[src/rtl/bcd_disp_pkg.sv]
// Shared constants and types for the 3-digit BCD display scanner.
package bcd_disp_pkg;

    localparam int unsigned NUM_DIGITS = 3;

    typedef logic [1:0] digit_idx_t;

    localparam digit_idx_t LAST_IDX = digit_idx_t'(NUM_DIGITS - 1);

    // Active-low segment patterns, bit order {g,f,e,d,c,b,a}
    localparam logic [6:0] SEG_0     = 7'b1000000;
    localparam logic [6:0] SEG_1     = 7'b1111001;
    localparam logic [6:0] SEG_2     = 7'b0100100;
    localparam logic [6:0] SEG_3     = 7'b0110000;
    localparam logic [6:0] SEG_4     = 7'b0011001;
    localparam logic [6:0] SEG_5     = 7'b0010010;
    localparam logic [6:0] SEG_6     = 7'b0000010;
    localparam logic [6:0] SEG_7     = 7'b1111000;
    localparam logic [6:0] SEG_8     = 7'b0000000;
    localparam logic [6:0] SEG_9     = 7'b0010000;
    localparam logic [6:0] SEG_DASH  = 7'b0111111;
    localparam logic [6:0] SEG_BLANK = 7'b1111111;

    // Active-low one-cold digit enable for a given scan index
    function automatic logic [NUM_DIGITS-1:0] digit_enable(input digit_idx_t idx);
        logic [NUM_DIGITS-1:0] one;
        one = {{(NUM_DIGITS-1){1'b0}}, 1'b1};
        return ~(one << idx);
    endfunction

endpackage

[src/rtl/bcd_to_seg.sv]
// Combinational BCD nibble to active-low 7-segment decoder with blank override.
module bcd_to_seg
    import bcd_disp_pkg::*;
(
    input  logic [3:0] nibble,
    input  logic       blank,
    output logic [6:0] seg
);

    always_comb begin
        seg = SEG_DASH;
        if (blank) begin
            seg = SEG_BLANK;
        end else begin
            case (nibble)
                4'd0:    seg = SEG_0;
                4'd1:    seg = SEG_1;
                4'd2:    seg = SEG_2;
                4'd3:    seg = SEG_3;
                4'd4:    seg = SEG_4;
                4'd5:    seg = SEG_5;
                4'd6:    seg = SEG_6;
                4'd7:    seg = SEG_7;
                4'd8:    seg = SEG_8;
                4'd9:    seg = SEG_9;
                default: seg = SEG_DASH;
            endcase
        end
    end

endmodule

[src/rtl/bcd_display_scanner.sv]
// Multiplexed 3-digit common-anode 7-segment driver; new BCD values take effect
// only at frame boundaries so a single scan frame never mixes two values.
module bcd_display_scanner
    import bcd_disp_pkg::*;
#(
    parameter int unsigned DIV = 1000
) (
    input  logic        clk,
    input  logic        rst,
    input  logic [11:0] bcd,
    input  logic        bcd_valid,
    input  logic        blank_en,
    output logic [6:0]  seg,
    output logic [2:0]  an,
    output logic        frame_tick
);

    localparam int unsigned CNT_W = $clog2(DIV);
    localparam logic [CNT_W-1:0] CNT_LAST = CNT_W'(DIV - 1);

    logic [CNT_W-1:0] presc_q, presc_d;
    digit_idx_t       idx_q, idx_d;
    logic [11:0]      shadow_q, active_q;
    logic             pending_q;
    logic [6:0]       seg_q, seg_d;
    logic [2:0]       an_q, an_d;
    logic             tick_q;

    logic             last_cnt;
    logic             boundary;
    logic [3:0]       nibble;
    logic             blank;
    logic             hund_zero;
    logic             tens_zero;

    assign last_cnt = (presc_q == CNT_LAST);
    assign boundary = last_cnt && (idx_q == LAST_IDX);

    always_comb begin
        presc_d = presc_q + CNT_W'(1);
        idx_d   = idx_q;
        if (last_cnt) begin
            presc_d = '0;
            idx_d   = (idx_q == LAST_IDX) ? digit_idx_t'(0) : idx_q + digit_idx_t'(1);
        end
    end

    // Leading-zero blanking only ever looks at decimal zeros; A-F never blanks.
    assign hund_zero = (active_q[11:8] == 4'd0);
    assign tens_zero = (active_q[7:4] == 4'd0);

    always_comb begin
        nibble = active_q[3:0];
        blank  = 1'b0;
        case (idx_q)
            2'd1: begin
                nibble = active_q[7:4];
                blank  = blank_en && hund_zero && tens_zero;
            end
            2'd2: begin
                nibble = active_q[11:8];
                blank  = blank_en && hund_zero;
            end
            default: begin
                nibble = active_q[3:0];
                blank  = 1'b0;
            end
        endcase
        an_d = digit_enable(idx_q);
    end

    bcd_to_seg u_bcd_to_seg (
        .nibble (nibble),
        .blank  (blank),
        .seg    (seg_d)
    );

    always_ff @(posedge clk) begin
        if (rst) begin
            presc_q   <= '0;
            idx_q     <= '0;
            shadow_q  <= '0;
            active_q  <= '0;
            pending_q <= 1'b0;
            seg_q     <= SEG_BLANK;
            an_q      <= 3'b111;
            tick_q    <= 1'b0;
        end else begin
            presc_q <= presc_d;
            idx_q   <= idx_d;
            tick_q  <= boundary;
            seg_q   <= seg_d;
            an_q    <= an_d;
            if (bcd_valid) begin
                shadow_q <= bcd;
            end
            // A strobe landing on the boundary bypasses the shadow register.
            if (boundary) begin
                pending_q <= 1'b0;
                if (bcd_valid) begin
                    active_q <= bcd;
                end else if (pending_q) begin
                    active_q <= shadow_q;
                end
            end else if (bcd_valid) begin
                pending_q <= 1'b1;
            end
        end
    end

    assign seg        = seg_q;
    assign an         = an_q;
    assign frame_tick = tick_q;

endmodule
[config.mk]
export PLATFORM = asap7
export DESIGN_NAME = bcd_display_scanner
export DESIGN_NICKNAME = d
export VERILOG_FILES = /design/src/rtl/bcd_disp_pkg.sv /design/src/rtl/bcd_to_seg.sv /design/src/rtl/bcd_display_scanner.sv
export SDC_FILE = /design/constraint.sdc
export NUM_CORES = 1
export LEC_CHECK = 0
export ABC_AREA = 1
export BUFFER_PORTS_ARGS = -buffer_cell BUFx3_ASAP7_75t_R
export CAP_MARGIN = 10
export CORE_ASPECT_RATIO = 0.6
export CORE_MARGIN = 1
export CORE_UTILIZATION = 44
export CORNER = BC
export DETAILED_ROUTE_END_ITERATION = 10
export HOLD_SLACK_MARGIN = 10.0
export MAX_ROUTING_LAYER = M5
export PLACE_DENSITY = 0.69
export RECOVER_POWER = 25
export SLEW_MARGIN = 5
export SYNTH_ARGS = -nofsm -noshare
export SYNTH_HDL_FRONTEND = slang
export SYNTH_SLANG_ARGS = --single-unit
[constraint.sdc]
# times in ps, capacitances in fF
create_clock -name clk -period 232 [get_ports clk]
set_clock_uncertainty 10 [all_clocks]
set_input_delay 11.6 -clock clk [delete_from_list [all_inputs] [get_ports clk]]
set_output_delay 11.6 -clock clk [all_outputs]
set_load 3 [all_outputs]
==> metrics.txt, run 1 <==
P per Cell Area 13000 nW/µm²; Total Routed Length 581 µm; Post-Syn Area 36.1 µm²; Tot Pwr 0.000568 W; M3 WL post-DR 265 µm; Synth Register Bits 48; post-CTS sizing 0; share of cells above drive strength 1 39.2%; max-slew violations 0; largest net degree at the start of global routing 27; DRT M2 WL 267 µm; DR vias/cell 6.04; I/O pins 27; Synth area leaders DFFHQNx1 (39%), NOR2x1 (9.0%), AO21x1 (7.3%), NAND3x1 (6.2%), AOI21x1 (5.2%); area leader, netlist DFFHQNx1; # clock sinks 48; CTS Buf Count 5; gr ovfl total 0; worst-margin pin slew 94.0 ps; CTS hold repair buffers 52; Die Height 9.01 µm; WL/cell 1.45 µm; Max Fclk 4630 MHz; Tmin final 216 ps; Die Width 13.7 µm; Final Cycle Share 93.1%; maximum vdd drop 0.00355 V; initial core utilization 46.0%; Critical Path AT 244 ps; post-synth net total 291; total number of vias 2427; Crit Path Max Fanout 26; Seq/Total Area, Yosys 38.8%; Post-CTS Setup Repair Bufs 0; # rows 25; clock insertion delay at the later pin of the skew report 45 ps; Critical Path RT 260 ps; Routed Antenna Nets 0; GPL Wtd Cong 0.565; Nets 367; Post-Synthesis Cells 275; top cell type's share of synthesized area 38.8%; IO buf count 26; M4 WL 31 µm; Hold Fails Final Rpt 0; Worst-path clk slew 23 ps; DIE AREA 123 µm²; first-pass GRT wire length 998 µm; predominant post-synthesis flop cell DFFHQNx1; final HPWL from detailed placement 391 µm; first drt pass iteration count 3; worst setup path class flop to flop; status complete, no violations; P&R area growth vs syn 21.4%; Lkg Pwr 27.1 nW; Max clock buf depth 2; Core ar. 78.4 µm²; CTS tree done; Worst path top cell family by delay simple AND/OR/NAND/NOR gates; initial DRC count 74; Final Setup Violations 0; Netlist cell types 26; Crit path largest cell delay 49 ps; Residual DRC 0; Avg Inst Size Synth 0.131 µm²; root buf cell BUFx4; DR top layer M5; slowest CP cell DFFHQNx1; Yosys warnings 1; max_cap viols 0; Startpoint Class flop; RSZ-0062 raised after global routing no; crit end category flop; CP cell instances NOR2x2 > NAND2x1 > INVx2 > NAND2x2 > NOR3x2 > BUFx6f > AO21x1 > AOI21x1 > BUFx2; HP Class primary input to flop; H-tree depth 2; Rel. slew slack 70.6%; FFs w/ async S/R, synth 0%; TNS Setup 0 ps; GRT Total Usage 8.15%; Buf/Inv on CP 3; Antenna Cells 0; vias in the first global route 2379
==> path summary, 6_finish.rpt <==
path	startpoint	slack, ps	cells after the start	to
hold / removal	rst	18	6	idx_q[0]
hold reg to reg	presc_q[8]	37	2	presc_q[8]
setup reg to reg	presc_q[0]	16	9	active_q[9]
setup / recovery	presc_q[0]	16	9	active_q[9]
==> where the power goes <==
part,internal (W),switching [W],leakage [nW]
Clock,0.0000611,0.000114,0.572
Sequential,0.000316,0.00000409,7.64
Combinational,0.0000371,0.0000359,18.9
Total,0.000415,0.000154,27.1
==> kinds of logic (layout without fill, tap and decap cells) <==
group	after synthesis	in the layout	share of synthesized area (%)
buffers and inverters	48	125	7.92
xor gates and xnor gates	2	2	0.889
AOI/OAI and AO/OA	65	65	18.6
DFF	48	48	38.8
and+or+nand+nor	112	112	33.8
==> cell type report <==
type                       count  area (µm²)
clock inverter                 3       0.467
inverter                      35        1.68
multi-input combinational    179        19.2
tap                           50        1.46
timing repair buffer          82        6.46
clock buffer                   5       0.510
sequential                    48        14.0
fill                         394        34.6
==> metrics by stage <==
stage | hold WS, ps | util, % | cell area, µm² | worst slack, ps | instances
2_1_floorplan | 15.1 | - | 36.1 | 41.2 | 275
3_3_place_gp | 24.0 | 49.8 | 39.0 | 25.2 | 342
3_5_place_dp | 23.4 | 49.8 | 39.0 | 21.4 | 342
4_1_cts | 17.9 | 55.9 | 43.8 | 19.0 | 402
5_1_grt | 19.3 | 55.9 | 43.8 | 6.55 | 402
6_report | 18.5 | 55.9 | 43.8 | 16.0 | 402
==> registers in the layout (all words and copies together), names as in the netlist <==
| name | count |
|---|---|
| active_q | 12 |
| seg | 7 |
| shadow_q | 12 |
| idx_q | 2 |
| frame_tick | 1 |
| pending_q | 1 |
| an | 3 |
| presc_q | 10 |
==> cell usage after synthesis (2+ instances only) <==
cell and number:
INVx2 3, AOI21x1 16, DFFHQNx1 48, AO21x1 30, NOR3x1 7, NAND2x1 16, BUFx4f 2, OAI21x1 9
NOR2x2 4, INVx3 2, INVx1 29, NAND2x2 7, AND3x1 4, BUFx6f 2, XNOR2x2 2, AND2x2 21
NOR2x1 37, OA21x2 7, NAND3x1 14, BUFx2 9
==> worst register-to-register path, stage by stage, from the launching register on <==
cell and delay (ps):
DFFHQNx1 49, NOR2x2 17, NAND2x1 18, INVx2 12, NAND2x2 13, NOR3x2 11, BUFx6f 25, AO21x1 29
AOI21x1 9, BUFx2 16
==> cells in the final DEF (no fill, tap or decap), types with 2 or more instances in the layout <==
cell	n
OA21x2	7
INVx1	29
OAI21x1	9
AOI21x1	16
NAND3x1	14
DFFHQNx1	48
NOR2x2	4
AND3x1	4
NAND2x2	7
AO21x1	30
BUFx4	5
XNOR2x2	2
INVx3	4
INVx2	3
NAND2x1	16
BUFx2	53
NOR2x1	37
NOR3x1	7
BUFx3	28
AND2x2	21
==> routing by layer <==
metal	up-vias	track usage, %
M6	0	-
M3	77	12.0
M7	-	-
M2	1305	14.4
M4	23	2.24
M1	1022	-
M5	0	1.89
No activity file was read; power rests on OpenSTA's default activity.
==> run 2, diff against run 1 <==
- CORE_ASPECT_RATIO: 0.6 -> 2
==> run 2 against run 1 <==
Against the previous run:
- count of clock-buffer cells in the layout up 1
- via count down 6.3%
- flip-flop and latch count unchanged
- critical path depth unchanged
- power up 0.44%
- sequential power about the same
- routed wire length down 7.9%
- clock power about the same
- sequential share of layout area down 0.83 points
- highest routed layer unchanged
==> metrics.txt, run 2 (synthesis gave the netlist of run 1 again) <==
initial core utilization 44.6% (-1.4 points); M4 WL 26 µm (-16%); WHS 17.7 ps (-0.811 ps); Max Fclk 4610 MHz (-0.41%); Final Setup Violations 0 (unchanged); # rows 47 (+88%); IO buf count 26 (unchanged); CTS Buf Count 5 (unchanged); Lkg Pwr 27.3 nW (+0.39%); share of cells above drive strength 1 39.2% (unchanged); Cells after DPL 386 (+13%); worst-margin pin slew 90.5 ps (-3.50 ps); commonest non-fill, non-tap cell in the layout BUFx2; status complete, no violations; GPL Wtd Cong 0.520 (-7.9%); FILL cells 448 (+14%); HP Class primary input to flop; Finished Layout Cells 446 (+11%); Die Width 8.40 µm (-39%); Final Cycle Share 93.5% (+0.39 points); Rel. slew slack 71.7% (+1.1 points); root buf cell BUFx4; final HPWL from detailed placement 412 µm (+5.3%); Max clock buf depth 2 (unchanged); first-pass GRT wire length 931 µm (-6.7%); M2 Usage GRT 9.32% (-5.1 points); # clock sinks 48 (unchanged); Routed Antenna Nets 0 (unchanged); layer with the highest usage M3; flop2flop setup slack 15 ps (about the same); Total Routed Length 535 µm (-7.9%); DIE AREA 124 µm² (+0.82%); Tmin final 217 ps (+0.900 ps); M3 WL post-DR 320 µm (+21%); Residual DRC 0 (unchanged); crit end category flop; Worst R2R Path Depth 9 (unchanged); Hold Fails Final Rpt 0 (unchanged); initial DRC count 35 (-53%); P&R area growth vs syn 24.6%; vias in the first global route 2279 (-4.2%); P per Cell Area 12700 nW/µm² (-2.2%); max_cap viols 0 (unchanged); maximum vdd drop 0.00259 V (-27%); DR vias/cell 5.10 (-16%); max-slew violations 0 (unchanged); CTS tree done; M3 Usage GRT 14.9% (+2.9 points); total number of vias 2275 (-6.3%); Antenna Cells 0 (unchanged); WL/cell 1.20 µm (-17%); Die Height 14.8 µm (+64%); GRT Total Usage 7.85% (-0.30 points); commonest non-fill, non-tap cells in the layout BUFx2 (53), DFFHQNx1 (48), NOR2x1 (37); final core area utilization 55.6% (-0.28 points); M4 Track Usage GR 2.02% (-0.22 points); first drt pass iteration count 2 (-1); I/O pins 27 (unchanged); WHS Endpoint presc_q[4]; Hold Startpoint rst; Nets 367 (unchanged); worst setup path class flop to flop; DRT M2 WL 167 µm (-37%); worst flop-to-flop path endpoint active_q[6]; RSZ-0062 raised after global routing no; Tot Pwr 0.000571 W (+0.44%); Worst-path clk slew 21 ps (about the same); worst r2r src presc_q[0]; Critical Path RT 259 ps (about the same); TNS Setup 0 ps (unchanged); H-tree depth 2 (unchanged); worst hold path depth 5 (-1); gr ovfl total 0 (unchanged); largest registers active_q: 12 flops, shadow_q: 12 flops, presc_q: 10 flops; largest net degree at the start of global routing 27 (unchanged); Crit Path Max Fanout 26 (unchanged); Core ar. 80.9 µm² (+3.2%); Critical Path AT 244 ps (about the same); Post-CTS Setup Repair Bufs 0 (unchanged); clock insertion delay at the later pin of the skew report 44 ps (about the same); Startpoint Class flop
-- run 2: cell types whose count changed in the layout (fill, tap and decap cells not counted) --
cell	previous run	this run
BUFx3	28	27
BUFx4f	0	1
BUFx6f	1	2
CKINVDCx5p33	1	0
INVx3	4	3
INVx5	0	1
-- run 2: worst max path at each step --
stage                           from           to  slack (ps)  cells after the start
after CTS                 presc_q[0]  active_q[6]          18                      9
final                     presc_q[0]  active_q[6]          15                      9
after global placement      idx_q[0]       seg[0]          26                      7
after detailed placement    idx_q[0]       seg[5]          24                      9
after floorplan           presc_q[0]  active_q[8]          41                      8
after global routing      presc_q[0]  active_q[6]           8                      9
-- run 2: critical path, cell delays in order (launching register included) --
cell	delay (ps)
DFFHQNx1	48
NOR2x2	17
NAND2x1	18
INVx2	12
NAND2x2	13
NOR3x2	11
BUFx6f	24
AO21x1	24
AOI21x1	9
BUFx2	16
-- run 2: routing by layer --
metal	up-vias	part of all wire, %
M7	-	0
M6	0	0
M5	0	3.7
M4	18	4.9
M3	52	60
M2	1183	31
M1	1022	-
-- run 2: layout make-up --
| type | count | area (µm²) | area share, % |
|---|---|---|---|
| multi-input combinational | 179 | 19.2 | 42.8 |
| sequential | 48 | 14.0 | 31.1 |
| timing repair buffer | 82 | 6.52 | 14.5 |
| tap | 94 | 2.74 | 6.10 |
| inverter | 35 | 1.68 | 3.73 |
| clock buffer | 6 | 0.627 | 1.39 |
| clock inverter | 2 | 0.175 | 0.389 |
-- run 2: metrics by stage --
stage	cell area (µm²)	worst slack, ps
2_1_floorplan	36.1	41.2
3_3_place_gp	40.4	25.6
3_5_place_dp	40.4	23.8
4_1_cts	45.0	17.8
5_1_grt	45.0	8.49
6_report	45.0	15.1
-- run 2: report_power, final --
part	leakage [nW]	internal, W	switching, W
clock	0.598	0.0000684	0.000109
sequential	7.64	0.000316	0.00000411
combinational	19.0	0.0000376	0.0000353
-- run 2: repair_timing --
item	4_1_cts	5_1_grt
resized for setup	0	0
hold endpoints to repair	33	0
hold buffers	52	0
